### src/rtl/pipe_pkg.sv
// pipe_pkg: shared state type, width constants and per-boundary payload structs
package pipe_pkg;
  localparam int XLEN = 32;
  localparam int REG_ADDR_W = 5;
  typedef enum logic [1:0] {EMPTY = 2'd0, ONE = 2'd1, FULL = 2'd2} pipe_state_t;
  typedef struct packed {
    logic [XLEN-1:0] pc;
    logic [31:0]     instr;
  } if_id_t;
  typedef struct packed {
    logic [XLEN-1:0]       pc;
    logic [XLEN-1:0]       rs1_val;
    logic [XLEN-1:0]       rs2_val;
    logic [XLEN-1:0]       imm;
    logic [REG_ADDR_W-1:0] rd;
    logic [3:0]            alu_op;
    logic                  mem_rd;
    logic                  mem_wr;
    logic                  reg_wr;
  } id_ex_t;
  typedef struct packed {
    logic [XLEN-1:0]       alu_res;
    logic [XLEN-1:0]       store_val;
    logic [REG_ADDR_W-1:0] rd;
    logic                  mem_rd;
    logic                  mem_wr;
    logic                  reg_wr;
  } ex_mem_t;
  typedef struct packed {
    logic [XLEN-1:0]       wb_val;
    logic [REG_ADDR_W-1:0] rd;
    logic                  reg_wr;
  } mem_wb_t;
endpackage

### src/rtl/sat_counter.sv
// sat_counter: saturating up-counter with synchronous clear priority
module sat_counter #(
  parameter int W = 16
) (
  input  logic         clk_i,
  input  logic         rst_i,
  input  logic         inc_i,
  input  logic         clr_i,
  output logic [W-1:0] cnt_o
);
  logic [W-1:0] cnt_q, cnt_d;
  // clear wins; otherwise count up and stick at all-ones
  always_comb begin
    cnt_d = clr_i ? '0 : (inc_i && cnt_q != '1) ? cnt_q + W'(1) : cnt_q;
  end
  // count register
  always_ff @(posedge clk_i or posedge rst_i) begin
    if (rst_i) cnt_q <= '0;
    else cnt_q <= cnt_d;
  end
  assign cnt_o = cnt_q;
endmodule

### src/rtl/pipe_stage_skid.sv
// pipe_stage_skid: valid/ready pipeline register with 2-entry skid, flush and stall counter
module pipe_stage_skid
  import pipe_pkg::*;
#(
  parameter int DATA_W = 32,
  parameter int CNT_W = 16,
  parameter bit CLEAR_ON_FLUSH = 1'b0
) (
  input  logic              clk_i,
  input  logic              rst_i,
  input  logic              flush_i,
  input  logic              valid_i,
  output logic              ready_o,
  input  logic [DATA_W-1:0] data_i,
  output logic              valid_o,
  input  logic              ready_i,
  output logic [DATA_W-1:0] data_o,
  output logic [CNT_W-1:0]  stall_cnt_o,
  input  logic              stall_cnt_clr_i
);
  pipe_state_t       state_q, state_d;
  logic [DATA_W-1:0] main_data_q, main_data_d;
  logic [DATA_W-1:0] skid_data_q, skid_data_d;
  logic              accept, drain;
  assign valid_o = state_q != EMPTY;
  assign ready_o = state_q != FULL;
  assign data_o  = main_data_q;
  assign accept  = valid_i & ready_o;
  assign drain   = valid_o & ready_i;
  // next state and data moves; flush overrides any accept or drain
  always_comb begin
    state_d     = state_q;
    main_data_d = main_data_q;
    skid_data_d = skid_data_q;
    if (flush_i) begin
      state_d = EMPTY;
      if (CLEAR_ON_FLUSH) begin
        main_data_d = '0;
        skid_data_d = '0;
      end
    end else begin
      case (state_q)
        EMPTY: if (accept) begin
          main_data_d = data_i;
          state_d     = ONE;
        end
        ONE: if (accept && drain) begin
          main_data_d = data_i;
        end else if (accept) begin
          skid_data_d = data_i;
          state_d     = FULL;
        end else if (drain) begin
          state_d = EMPTY;
        end
        FULL: if (drain) begin
          main_data_d = skid_data_q;
          state_d     = ONE;
        end
        default: state_d = EMPTY;
      endcase
    end
  end
  // state and data registers, all cleared by reset so data_o is never X
  always_ff @(posedge clk_i or posedge rst_i) begin
    if (rst_i) begin
      state_q     <= EMPTY;
      main_data_q <= '0;
      skid_data_q <= '0;
    end else begin
      state_q     <= state_d;
      main_data_q <= main_data_d;
      skid_data_q <= skid_data_d;
    end
  end
  sat_counter #(.W(CNT_W)) u_stall_cnt (
    .clk_i (clk_i),
    .rst_i (rst_i),
    .inc_i (valid_o & ~ready_i),
    .clr_i (stall_cnt_clr_i),
    .cnt_o (stall_cnt_o)
  );
endmodule

### config.mk
export PLATFORM = asap7
export DESIGN_NAME = pipe_stage_skid
export DESIGN_NICKNAME = d
export VERILOG_FILES = /design/src/rtl/pipe_pkg.sv /design/src/rtl/sat_counter.sv /design/src/rtl/pipe_stage_skid.sv
export SDC_FILE = /design/constraint.sdc
export NUM_CORES = 1
export LEC_CHECK = 0
export BUFFER_PORTS_ARGS = -buffer_cell BUFx4_ASAP7_75t_R
export CAP_MARGIN = 20
export CELL_PAD_IN_SITES_DETAIL_PLACEMENT = 0
export CELL_PAD_IN_SITES_GLOBAL_PLACEMENT = 1
export CORE_MARGIN = 1
export CORE_UTILIZATION = 42
export CORNER = TC
export CTS_BUF_LIST = BUFx8_ASAP7_75t_R
export DETAILED_ROUTE_END_ITERATION = 8
export HOLD_SLACK_MARGIN = 6.0
export PLACE_DENSITY = 0.83
export RECOVER_POWER = 100
export SYNTH_ARGS = -nofsm -noshare
export SYNTH_HDL_FRONTEND = slang
export SYNTH_SLANG_ARGS = --single-unit
### constraint.sdc
# times in ps, capacitances in fF
create_clock -name clk_i -period 260 [get_ports clk_i]
set_input_delay 26 -clock clk_i [delete_from_list [all_inputs] [get_ports clk_i]]
set_output_delay 26 -clock clk_i [all_outputs]
set_load 5 [all_outputs]
==> results of run 1 <==
==> sequential cells by signal, indices dropped and copies added, names as in the netlist <==
signal	cells
state_q	2
u_stall_cnt.cnt_o	16
data_o	32
skid_data_q	32
==> Yosys cell counts (all sizes together) <==
| cell | n | share of area [%] |
|---|---|---|
| AND4 | 1 | 0.16 |
| AND3 | 6 | 0.89 |
| INV | 54 | 3.8 |
| NOR3 | 2 | 0.52 |
| BUF | 26 | 3.4 |
| OR2 | 4 | 0.56 |
| OAI21 | 37 | 6.9 |
| OR4 | 8 | 1.4 |
| OR3 | 7 | 0.99 |
| XNOR2 | 9 | 2.5 |
| TIEHI | 1 | 0.070 |
| NAND2 | 69 | 9.8 |
| AO22 | 2 | 0.42 |
| AND2 | 11 | 1.7 |
| AOI21 | 1 | 0.19 |
| AO21 | 37 | 5.2 |
| OA21 | 66 | 11 |
| NOR2 | 4 | 0.56 |
| DFFASRHQN | 82 | 50 |
==> area by class of cell <==
class | count | area (um^2)
tap | 88 | 2.566
fill | 770 | 59.76
timing repair buffer | 161 | 15.47
sequential | 82 | 31.08
clock inverter | 5 | 0.2624
multi-input combinational | 264 | 26.68
inverter | 54 | 2.362
clock buffer | 11 | 1.925
tie | 82 | 3.587
==> layer usage <==
layer | track usage, % | part of all wire (%) | vias up
M7 | 0 | 0 | -
M6 | 0 | 0 | 0
M5 | 2.816 | 4.2 | 0
M4 | 2.739 | 10 | 54
M3 | 15.79 | 49 | 269
M2 | 17.38 | 37 | 2522
M1 | - | - | 1743
==> worst min-delay path: stages <==
cell	delay, ps
BUFx2_ASAP7_75t_R	13
BUFx4_ASAP7_75t_R	22
BUFx2_ASAP7_75t_R	19
AOI21x1_ASAP7_75t_R	8
==> path summary, 6_finish.rpt <==
path	to	slack (ps)
min in group asynchronous	skid_data_q[11]	79
max in group asynchronous	skid_data_q[29]	99
worst min-delay path	u_stall_cnt.cnt_o[15]	20
worst max register to register	u_stall_cnt.cnt_o[4]	-0.6
worst max-delay path	u_stall_cnt.cnt_o[4]	-0.6
worst min register to register	data_o[26]	68
==> power groups by stage <==
| stage | clock network (mW) | registers, mW | logic (mW) |
|---|---|---|---|
| 6_report | 0.274 | 0.442 | 0.342 |
| 5_1_grt | 0.290 | 0.446 | 0.358 |
| 4_1_cts | 0.279 | 0.441 | 0.342 |
| 3_5_place_dp | 0 | 0.448 | 0.330 |
| 3_3_place_gp | 0 | 0.447 | 0.327 |
| 2_1_floorplan | 0 | 0.443 | 0.244 |
==> cells in the final DEF (no fill, tap or decap), types with 2 or more instances in the layout <==
| cell type | instances |
|---|---|
| BUFx4_ASAP7_75t_R | 89 |
| DFFASRHQNx1_ASAP7_75t_R | 82 |
| TIEHIx1_ASAP7_75t_R | 82 |
| NAND2x1_ASAP7_75t_R | 66 |
| OA21x2_ASAP7_75t_R | 66 |
| INVx1_ASAP7_75t_R | 57 |
| BUFx2_ASAP7_75t_R | 50 |
| OAI21x1_ASAP7_75t_R | 37 |
| AO21x1_ASAP7_75t_R | 36 |
| BUFx8_ASAP7_75t_R | 11 |
| BUFx3_ASAP7_75t_R | 11 |
| AND2x2_ASAP7_75t_R | 9 |
| BUFx6f_ASAP7_75t_R | 9 |
| OR3x1_ASAP7_75t_R | 7 |
| XNOR2x1_ASAP7_75t_R | 6 |
| OR4x1_ASAP7_75t_R | 5 |
| OR2x2_ASAP7_75t_R | 4 |
| NOR2x1_ASAP7_75t_R | 4 |
| OR4x2_ASAP7_75t_R | 3 |
| NAND2x2_ASAP7_75t_R | 3 |
| XNOR2x2_ASAP7_75t_R | 3 |
| AND3x1_ASAP7_75t_R | 3 |
| AND3x2_ASAP7_75t_R | 3 |
| NOR3x1_ASAP7_75t_R | 2 |
| AND2x4_ASAP7_75t_R | 2 |
==> repair_timing <==
action	4_1_cts	5_1_grt
hold endpoints to repair	35	0
gates cloned	1	1
setup buffers	3	1
hold buffers	36	0
endpoints found under the setup margin	14	67
gates resized for setup	4	11
pin swaps	2	4
==> per-stage QoR <==
step                instances  TNS, ps  hold slack [ps]  utilization (%)  instance area, um^2
floorplan                 508   -4.623            20.61                -                65.83
global placement          689        0            46.05            54.47                78.28
detailed placement        689   -6.859            46.90            54.47                78.28
CTS                       745   -1.644            16.87            58.24                83.69
global route              747   -106.8            16.96            58.41                83.94
finish                    747  -0.5795            20.20            58.41                83.94
==> logic make-up after synthesis <==
group / count (synthesis)
AO/OA/AOI/OAI: 143
buffers and inverters: 80
AND/OR/NAND/NOR: 112
flip-flops: 82
other: 1
XOR/XNOR: 9
==> qor.yml, run 1 <==
design_power_total_mw: 1.058
synth_fa_ha_area_share_pct: 0
holdPathStages: 4
avgRoutedWirePerCell_um: 1.705
core_area_um2: 143.7
worst-endpoint-arrival_ps: 295
post_detailed_route_via_to_cell_ratio: 6.142
failed_checks: "slew limit, setup timing"
initial_core_util_pct: 43.24
syn-instance-count: 427
maxCapViolCount: 0
grt_setup_unrepaired: "true"
wl_m3_um: 618
layout.nets: 692
synth_comb_area_leader: "compound AO/OA/AOI/OAI gates"
fmax_mhz: 3838
clock_sink_count: 82
number_of_global_route_vias_before_repair: 4429
die_height_um: 14.16
min_path_type: "in -> reg"
synth_compound_gate_area_share_pct: 23.63
cpMaxStageDelayCell: "DFFASRHQNx1_ASAP7_75t_R"
placementRows: 44
synth_warnings: 1
seq_power_share_pct: 41.8
basic_gate_share_of_the_synthesized_area_counting_and_or_nand_and_nor_cells_pct: 16.59
design.die.area_um2: 200.6
critical_path_depth: 5
power.leakage_nw: 65.75
path_buf_inv: 0
ys_seq_elements: 82
final_max_slew_viol_count: 83
critical-path-top-delay-family: "simple AND/OR/NAND/NOR gates"
finalCriticalPeriod_ps: 260.6
crit_path_end_kind: "flop"
overflow: 0
place.gp.congestion: 0.5240
final.setup_skew_ps: 3.165
die_width_um: 14.16
cts_tree: "done"
timing.rr.start: "u_stall_cnt.cnt_o[11]"
setup.worst_path.start_class: "flop"
outcome: "finished with violations"
internal_power_mw: 0.7178
synth.avg_cell_area_um2: 0.1455
setup-violations-final: 1
grt_first_pass_wirelength_um: 2030
grt_max_degree: 83
hold_violation_total_from_the_final_report: 0
reg2regPathDepth: 5
critical-path-max-stage-delay_ps: 61
clk_pin_slew_worst_paths_ps: 16
route.final.wire_length_um: 1274
comb_power_share_pct: 32.3
wl_m2_um: 473
layout-drive-gt1-share_pct: 40.82
synthXorXnorAreaFrac_pct: 2.464
switching_power_mw: 0.3398
ant_nets: 0
clock-root-buffer: "BUFx8_ASAP7_75t_R"
antennaDiodeCount: 0
io-pin-count: 88
worst-setup-path-type: "reg -> reg"
cts_max_level: 3
swShare_pct: 32.13
post-route-period-util_pct: 100.2
worst-endpoint-required_ps: 295
min_from: "stall_cnt_clr_i"
worstMarginPinSlew_ps: 381.1
fraction_of_power_consumed_by_the_clock_network_pct: 25.9
finalWorstSetupSlack_ps: -0.5795
m4_wirelength_um: 128
drt_drc_violations_left: 0
cell_chain_of_the_critical_path: "OR4x2 > OR4x1 > NAND2x1 > XNOR2x1 > AND2x2"
timing.critical_path.fanout_max: 5
worstSetupStartpoint: "u_stall_cnt.cnt_o[11]"
synth_sequential_area_ratio_pct: 50.02
clkLatencyLatePin_ps: 53
irDropWorstVdd_v: 0.003886
netlist-cell-type-count: 27
first_iter_violations: 127
detail_route.first_pass.iterations: 2
post-place-ws_ps: -1.256
count_of_vias_placed_by_the_detailed_router: 4588
synthesized_cell_area_um2: 62.14
portBuffers: 87
dp_hpwl_um: 839.2
power-per-cell-area_nw_per_um2: 12600
grt_util_all_layers_pct: 7.889
syn2layout_area_growth_pct: 35.08
clock_tree.buffer_depth: 2
relSlewSlack_pct: -19.11
inserted_clock_buffers: 9
Note: power is estimated with default switching activity, not from simulation.
==> run 2, diff against run 1 <==
- ABC_AREA: not set -> 1
- SETUP_SLACK_MARGIN: not set -> 50.0
- clock period: 260 -> 209 ps (I/O delays scaled with it)
==> run 2 against run 1 <==
Effect of this change:
- the run ends with setup timing unresolved
- core utilization is 10 points higher
- clock power is 25% higher
- combinational power is 120% higher
- count of clock-buffer cells in the layout is 1 lower
- critical path depth is 3 higher
- first-iteration DRC count is 2.4% higher
- wire length is 22% higher
- sequential share of layout area is 7.8 points lower
- sequential power is 56% higher
- via count is 18% higher
- largest cell class is now multi-input combinational cells
- largest power group is now combinational logic
==> qor.yml, run 2 <==
place.gp.congestion: 0.5763  # was 0.5240
m4_wirelength_um: 106  # was 128 um
final_max_slew_viol_count: 0  # was 83
wl_m2_um: 543  # was 473 um
finalWorstSetupSlack_ps: -48.78  # was -0.5795 ps
relSlewSlack_pct: 35.09  # was -19.11%
first_iter_violations: 130  # was 127
dp_hpwl_um: 1034  # was 839.2 um
avgRoutedWirePerCell_um: 1.682  # was 1.705 um
outcome: "finished with violations"  # unchanged
fmax_mhz: 3879  # was 3838 MHz
number_of_global_route_vias_before_repair: 5417  # was 4429
placementRows: 46  # was 44
irDropWorstVdd_v: 0.005049  # was 0.003886 V
power.leakage_nw: 98.45  # was 65.75 nW
ant_nets: 0  # unchanged
clock_tree.buffer_depth: 2  # unchanged
layout.nets: 864  # was 692
worst-endpoint-required_ps: 258  # was 295 ps
wl_m3_um: 834  # was 618 um
setup.worst_path.start_class: "flop"  # unchanged
postLayoutCoreUtil_pct: 68.43  # was 58.41%
timing.critical_path.fanout_max: 7  # was 5
yosys-top-cells-count: "119 x NOR2x1_ASAP7_75t_R, 103 x AO21x1_ASAP7_75t_R, 82 x DFFASRHQNx1_ASAP7_75t_R, 58 x INVx1_ASAP7_75t_R, 27 x NAND2x1_ASAP7_75t_R"  # was 82 x DFFASRHQNx1_ASAP7_75t_R, 68 x NAND2x1_ASAP7_75t_R, 66 x OA21x2_ASAP7_75t_R, 54 x INVx1_ASAP7_75t_R, 37 x OAI21x1_ASAP7_75t_R
detail_route.first_pass.iterations: 4  # was 2
initial_core_util_pct: 42.57  # was 43.24%
failed_checks: "setup timing"  # was slew limit, setup timing
filler_free_cell_count_of_the_finished_design: 921  # was 747
final.fill_count: 781  # was 770
die_height_um: 14.56  # was 14.16 um
crit_path_end_kind: "flop"  # unchanged
ys_async_sr_fraction_pct: 100.0  # unchanged
clock-root-buffer: "BUFx8_ASAP7_75t_R"  # unchanged
layout_common_cells: "117 x BUFx3_ASAP7_75t_R, 103 x AO21x1_ASAP7_75t_R, 82 x DFFASRHQNx1_ASAP7_75t_R, 82 x TIEHIx1_ASAP7_75t_R, 70 x BUFx2_ASAP7_75t_R"  # was 89 x BUFx4_ASAP7_75t_R, 82 x DFFASRHQNx1_ASAP7_75t_R, 82 x TIEHIx1_ASAP7_75t_R
clkLatencyLatePin_ps: 55  # was 53 ps
grt_max_degree: 46  # was 83
post-route-period-util_pct: 123.3  # was 100.2%
synth_warnings: 1  # unchanged
synth.top_cells.by_area: "DFFASRHQNx1_ASAP7_75t_R 47%, NOR2x1_ASAP7_75t_R 16%, AO21x1_ASAP7_75t_R 14%"  # was DFFASRHQNx1_ASAP7_75t_R 50%, OA21x2_ASAP7_75t_R 11%, NAND2x1_ASAP7_75t_R 9.6%
worst-setup-path-type: "reg -> reg"  # unchanged
netlist-cell-type-count: 26  # was 27
cts_max_level: 3  # unchanged
post_detailed_route_via_to_cell_ratio: 5.872  # was 6.142
design_area_um2: 106.5  # was 83.94 um^2
count_of_vias_placed_by_the_detailed_router: 5408  # was 4588
setup-violations-final: 87  # was 1
ys_seq_elements: 82  # unchanged
synth.avg_cell_area_um2: 0.1369  # was 0.1455 um^2
finalCriticalPeriod_ps: 257.8  # was 260.6 ps
final.setup_skew_ps: 3.692  # was 3.165 ps
worst-endpoint-arrival_ps: 307  # was 295 ps
synth_top_area_share_pct: 46.93  # was 50.02%
synth_sequential_area_ratio_pct: 46.93  # was 50.02%
route.final.wire_length_um: 1549  # was 1274 um
ys.flop_type: "DFFASRHQNx1_ASAP7_75t_R"  # unchanged
die_width_um: 14.56  # was 14.16 um
design.die.area_um2: 211.9  # was 200.6 um^2
min_path_type: "in -> reg"  # unchanged
post-synth-top-count-cell: "NOR2x1_ASAP7_75t_R"  # was DFFASRHQNx1_ASAP7_75t_R
grt_util_all_layers_pct: 9.166  # was 7.889%
drt_drc_violations_left: 0  # unchanged
grt_first_pass_wirelength_um: 2488  # was 2030 um
worstMarginPinSlew_ps: 207.7  # was 381.1 ps
clk_pin_slew_worst_paths_ps: 18  # was 16 ps
numPlacedInstances: 777  # was 689
synthesized_cell_area_um2: 66.24  # was 62.14 um^2
core_area_um2: 155.6  # was 143.7 um^2
inserted_clock_buffers: 9  # unchanged
layout.cells.most_common: "BUFx3_ASAP7_75t_R"  # was BUFx4_ASAP7_75t_R
antennaDiodeCount: 0  # unchanged
clock_sink_count: 82  # unchanged
cts_tree: "done"  # unchanged
grt_setup_unrepaired: "true"  # unchanged
placement.cell_area_um2: 87.95  # was 78.28 um^2
overflow: 0  # unchanged
maxCapViolCount: 0  # unchanged
synth.largest_area_cell: "DFFASRHQNx1_ASAP7_75t_R"  # unchanged
post-place-ws_ps: -45.96  # was -1.256 ps
syn-instance-count: 484  # was 427
layout-drive-gt1-share_pct: 49.46  # was 40.82%
syn2layout_area_growth_pct: 60.75  # was 35.08%
io-pin-count: 88  # unchanged
portBuffers: 87  # unchanged
hold_violation_total_from_the_final_report: 0  # unchanged
power-per-cell-area_nw_per_um2: 16720  # was 12600 nW/um^2
==> run 2: cell count changes after synthesis, moves of 6 or more <==
| cell | change |
|---|---|
| BUFx3_ASAP7_75t_R | +8 |
| BUFx2_ASAP7_75t_R | -11 |
| AOI21x1_ASAP7_75t_R | +16 |
| AO21x1_ASAP7_75t_R | +67 |
| NAND2x1_ASAP7_75t_R | -41 |
| OR4x1_ASAP7_75t_R | -6 |
| NAND3x1_ASAP7_75t_R | +6 |
| OA21x2_ASAP7_75t_R | -63 |
| OAI21x1_ASAP7_75t_R | -26 |
| NOR2x2_ASAP7_75t_R | +6 |
| NOR2x1_ASAP7_75t_R | +115 |
| OR3x1_ASAP7_75t_R | -6 |
| XNOR2x1_ASAP7_75t_R | -6 |
==> run 2: worst max-delay path, stage by stage, from the launching register on <==
cell and delay, ps:
DFFASRHQNx1_ASAP7_75t_R 61, BUFx3_ASAP7_75t_R 25, BUFx6f_ASAP7_75t_R 17, AND2x4_ASAP7_75t_R 18, AND4x2_ASAP7_75t_R 41, BUFx12f_ASAP7_75t_R 26, BUFx24_ASAP7_75t_R 27, NOR2x2_ASAP7_75t_R 9
AO21x1_ASAP7_75t_R 24
==> run 2: cell families after synthesis <==
| kind of cell | share of synthesized area (%) |
|---|---|
| buffers and inverters | 7.770 |
| DFF | 46.93 |
| AOI/OAI and AO/OA | 19.00 |
| xor gates and xnor gates | 0.9685 |
| other | 0.06604 |
| and+or+nand+nor | 25.27 |
==> run 2: layer usage <==
layer	vias up	share of wire [%]	GRT usage [%]
M1	2111	-	-
M2	2975	35	18.57
M3	245	54	19.97
M4	77	6.8	2.216
M5	0	4.3	3.700
M6	0	0	0
M7	-	0	0
==> run 2: power breakdown <==
group          internal, mW  total (mW)  switching, mW
Sequential            0.563       0.690          0.127
Clock                 0.172       0.342          0.170
Combinational         0.401       0.749          0.348
==> run 2: layout make-up <==
type                    count  area, um^2  area share, %
flip-flops and latches     82       31.08          29.19
well taps                  92       2.683          2.520
tie cells                  82       3.587          3.368
multi-input cells         315       35.05          32.92
clock buffers              10       1.750          1.643
clock inverters             4      0.3499         0.3286
inverters                  60       3.149          2.958
repair buffers            276       28.82          27.07
==> run 2: metrics by stage <==
stage               total power, mW  setup TNS (ps)  hold WS, ps
floorplan                     1.144           -2779        28.05
global placement              1.286           -2960        41.75
detailed placement            1.299           -3188        41.33
CTS                           1.819           -3117        8.446
global route                  1.838           -3998        6.989
finish                        1.781           -3500        9.312
==> run 2: worst paths after layout <==
kind,startpoint,cells after the start,end,slack (ps)
worst max-delay path,state_q[1],8,skid_data_q[15],-49
worst min-delay path,data_i[24],3,skid_data_q[24],9
max in group asynchronous,rst_i,5,data_o[31],36
worst min register to register,skid_data_q[29],2,skid_data_q[29],80
min in group asynchronous,rst_i,4,u_stall_cnt.cnt_o[1],27
worst max register to register,state_q[1],8,skid_data_q[15],-49
==> run 2: timing repair <==
action | CTS | global route
resized for setup | 190 | 14
setup buffers | 60 | 21
pin swaps | 29 | 8
gates cloned | 11 | 2
endpoints found under the hold margin | 45 | 0
hold buffers | 36 | 0
endpoints found under the setup margin | 132 | 132
==> run 3, diff against run 2 <==
- ABC_AREA: 1 -> not set
- CORE_MARGIN: 1 -> not set
==> run 3 against run 2 <==
Effect of this change:
- the flow finishes with violations (slew limit, setup timing)
- clock power increased by 2%
- final cell count shrank 13%
- sequential power fell by 18%
- combinational power decreased by 40%
- hold slack better by 5.6 ps
- critical endpoint is now skid_data_q[25]
- wire length fell by 16%
- power shrank 23%
- clock skew fell by 0.68 ps
- highest routed layer unchanged
- die area fell by 5.4%
- via count is 13% lower
- sequential cell count stayed put
- sequential share of layout area is 4.3 points higher
==> qor.yml, run 3 (same netlist as run 1, synthesis figures left out) <==
outcome: "finished with violations"  # unchanged
failed_checks: "slew limit, setup timing"  # was setup timing
setup-violations-final: 86  # was 87
grt_first_pass_wirelength_um: 2095  # was 2488 um
holdPathStages: 3  # unchanged
core_area_um2: 143.7  # was 155.6 um^2
setup.worst_path.start_class: "flop"  # unchanged
layout-drive-gt1-share_pct: 52.45  # was 49.46%
clkLatencyLatePin_ps: 54  # was 55 ps
maxCapViolCount: 0  # unchanged
initial_core_util_pct: 43.24  # was 42.57%
grt_setup_unrepaired: "true"  # unchanged
first_iter_violations: 87  # was 130
relSlewSlack_pct: -16.10  # was 35.09%
final.fill_count: 784  # was 781
final.setup_skew_ps: 3.012  # was 3.692 ps
worst_path_most_repeated_cell: "BUFx3_ASAP7_75t_R"
worst-endpoint-arrival_ps: 300  # was 307 ps
critical-path-top-delay-family: "simple AND/OR/NAND/NOR gates"  # was buffers and inverters
overflow: 0  # unchanged
timing.critical_path.fanout_max: 15  # was 7
irDropWorstVdd_v: 0.004591  # was 0.005049 V
placement.cell_area_um2: 80.95  # was 87.95 um^2
avgRoutedWirePerCell_um: 1.625  # was 1.682 um
grt_util_all_layers_pct: 8.196  # was 9.166%
reg2regPathDepth: 7  # was 8
layout.nets: 746  # was 864
register_to_register_path_setup_slack_ps: -55  # was -49 ps
finalCriticalPeriod_ps: 263.6  # was 257.8 ps
critical-path-max-stage-delay_ps: 68  # was 61 ps
layout_common_cells: "82 x DFFASRHQNx1_ASAP7_75t_R, 82 x TIEHIx1_ASAP7_75t_R, 78 x BUFx2_ASAP7_75t_R"  # was 117 x BUFx3_ASAP7_75t_R, 103 x AO21x1_ASAP7_75t_R, 82 x DFFASRHQNx1_ASAP7_75t_R, 82 x TIEHIx1_ASAP7_75t_R, 70 x BUFx2_ASAP7_75t_R
cts_tree: "done"  # unchanged
die_height_um: 14.16  # was 14.56 um
worstMarginPinSlew_ps: 371.5  # was 207.7 ps
wl_m2_um: 455  # was 543 um
finalWorstSetupSlack_ps: -54.61  # was -48.78 ps
inserted_clock_buffers: 9  # unchanged
clk_pin_slew_worst_paths_ps: 16  # was 18 ps
post-route-period-util_pct: 126.1  # was 123.3%
ant_nets: 0  # unchanged
clock_tree.buffer_depth: 2  # unchanged
worst-setup-path-type: "reg -> reg"  # unchanged
route.final.wire_length_um: 1302  # was 1549 um
path_buf_inv: 3  # was 4
worst-endpoint-required_ps: 246  # was 258 ps
wl_m3_um: 663  # was 834 um
power-per-cell-area_nw_per_um2: 14710  # was 16720 nW/um^2
clock-root-buffer: "BUFx8_ASAP7_75t_R"  # unchanged
final_max_slew_viol_count: 83  # was 0
die_width_um: 14.16  # was 14.56 um
design_power_total_mw: 1.363  # was 1.781 mW
number_of_global_route_vias_before_repair: 4497  # was 5417
syn2layout_area_growth_pct: 49.13  # was 60.75%
drt_drc_violations_left: 0  # unchanged
antennaDiodeCount: 0  # unchanged
dp_hpwl_um: 827.1  # was 1034 um
cts_max_level: 3  # unchanged
hold-path-endpoint: "skid_data_q[24]"  # unchanged
power.leakage_nw: 85.84  # was 98.45 nW
m4_wirelength_um: 125  # was 106 um
timing.rr.start: "state_q[1]"  # unchanged
fmax_mhz: 3793  # was 3879 MHz
portBuffers: 87  # unchanged
min_path_type: "in -> reg"  # unchanged
cell_chain_of_the_critical_path: "BUFx3 > NAND2x1 > OR4x2 > BUFx3 > BUFx12f > NAND2x2 > OA21x2"  # was BUFx3 > BUFx6f > AND2x4 > AND4x2 > BUFx12f > BUFx24 > NOR2x2 > AO21x1
place.gp.congestion: 0.5327  # was 0.5763
placementRows: 44  # was 46
detail_route.first_pass.iterations: 3  # was 4
tns_ps: -3514  # was -3500 ps
min_from: "data_i[24]"  # unchanged
crit_path_end_kind: "flop"  # unchanged
design_area_um2: 92.67  # was 106.5 um^2
clock_sink_count: 82  # unchanged
cpMaxStageDelayCell: "DFFASRHQNx1_ASAP7_75t_R"  # unchanged
grt_max_degree: 83  # was 46
design.die.area_um2: 200.6  # was 211.9 um^2
hold_violation_total_from_the_final_report: 0  # unchanged
io-pin-count: 88  # unchanged
reg2reg_to: "skid_data_q[25]"  # was skid_data_q[15]
post_detailed_route_via_to_cell_ratio: 5.884  # was 5.872
count_of_vias_placed_by_the_detailed_router: 4713  # was 5408
[run 3: cell types whose count changed in the layout (fill, tap and decap cells not counted), moves of 6 or more]
cell                 previous run  this run
AO21x1_ASAP7_75t_R            103        35
NOR2x2_ASAP7_75t_R             66         2
BUFx12f_ASAP7_75t_R            12         6
NAND2x1_ASAP7_75t_R            20        37
BUFx2_ASAP7_75t_R              70        78
XNOR2x1_ASAP7_75t_R             0         6
OAI21x1_ASAP7_75t_R            11        37
BUFx3_ASAP7_75t_R             117        54
NAND2x2_ASAP7_75t_R            11        32
NOR2x1_ASAP7_75t_R             59         2
AOI21x1_ASAP7_75t_R            17         1
OA21x2_ASAP7_75t_R              3        66
OR3x1_ASAP7_75t_R               1         7
[run 3: how the worst max path moves through the flow]
stage,startpoint,to,slack (ps),cells past startpoint
6_report,state_q[1],skid_data_q[25],-55,7
2_1_floorplan,u_stall_cnt.cnt_o[7],u_stall_cnt.cnt_o[4],-49,5
5_1_grt,state_q[1],skid_data_q[25],-61,7
3_3_place_gp,state_q[1],skid_data_q[14],-48,6
3_5_place_dp,state_q[1],skid_data_q[14],-54,6
4_1_cts,state_q[1],u_stall_cnt.cnt_o[14],-52,6
[run 3: stage by stage]
step | util [%] | setup WS, ps | cells | hold slack, ps
final | 64.49 | -54.61 | 801 | 14.87
after global routing | 64.49 | -60.50 | 801 | 12.55
after CTS | 64.16 | -51.62 | 781 | 12.15
after detailed placement | 56.33 | -54.37 | 696 | 41.44
after global placement | 56.33 | -48.19 | 696 | 40.96
after floorplan | - | -49.35 | 508 | 15.51
[run 3: area by class of cell]
cell class	count	area (um^2)	share of cell area, %
multi-input combinational	264	28.50	30.76
timing repair buffer	215	21.87	23.60
tap	88	2.566	2.769
inverter	54	2.799	3.021
clock buffer	11	1.925	2.077
sequential	82	31.08	33.54
tie	82	3.587	3.870
clock inverter	5	0.3353	0.3619
[run 3: where the power goes]
group	total, mW	internal, mW	switching [mW]
combinational	0.449	0.232	0.217
sequential	0.564	0.495	0.0695
clock	0.350	0.186	0.164
total	1.36	0.912	0.450
[run 3: layer usage]
layer / vias up / GRT usage [%] / share of wire, %
M7: - / 0 / 0
M6: 0 / 0 / 0
M5: 0 / 3.195 / 4.3
M4: 60 / 2.538 / 9.6
M3: 254 / 16.80 / 51
M2: 2549 / 17.62 / 35
M1: 1850 / - / -
[run 3: tightest hold or removal path: cells and delay by family]
family | cells | cell delay, ps
buffers and inverters | 2 | 39
AO/OA/AOI/OAI | 1 | 23
[run 3: timing repair]
| action | in CTS | in global routing |
|---|---|---|
| endpoints found under the hold margin | 36 | 0 |
| hold buffers | 36 | 0 |
| pin swaps | 6 | 13 |
| setup endpoints to repair | 132 | 132 |
| resized for setup | 157 | 24 |
| setup buffers | 27 | 18 |
| gates cloned | 6 | 2 |
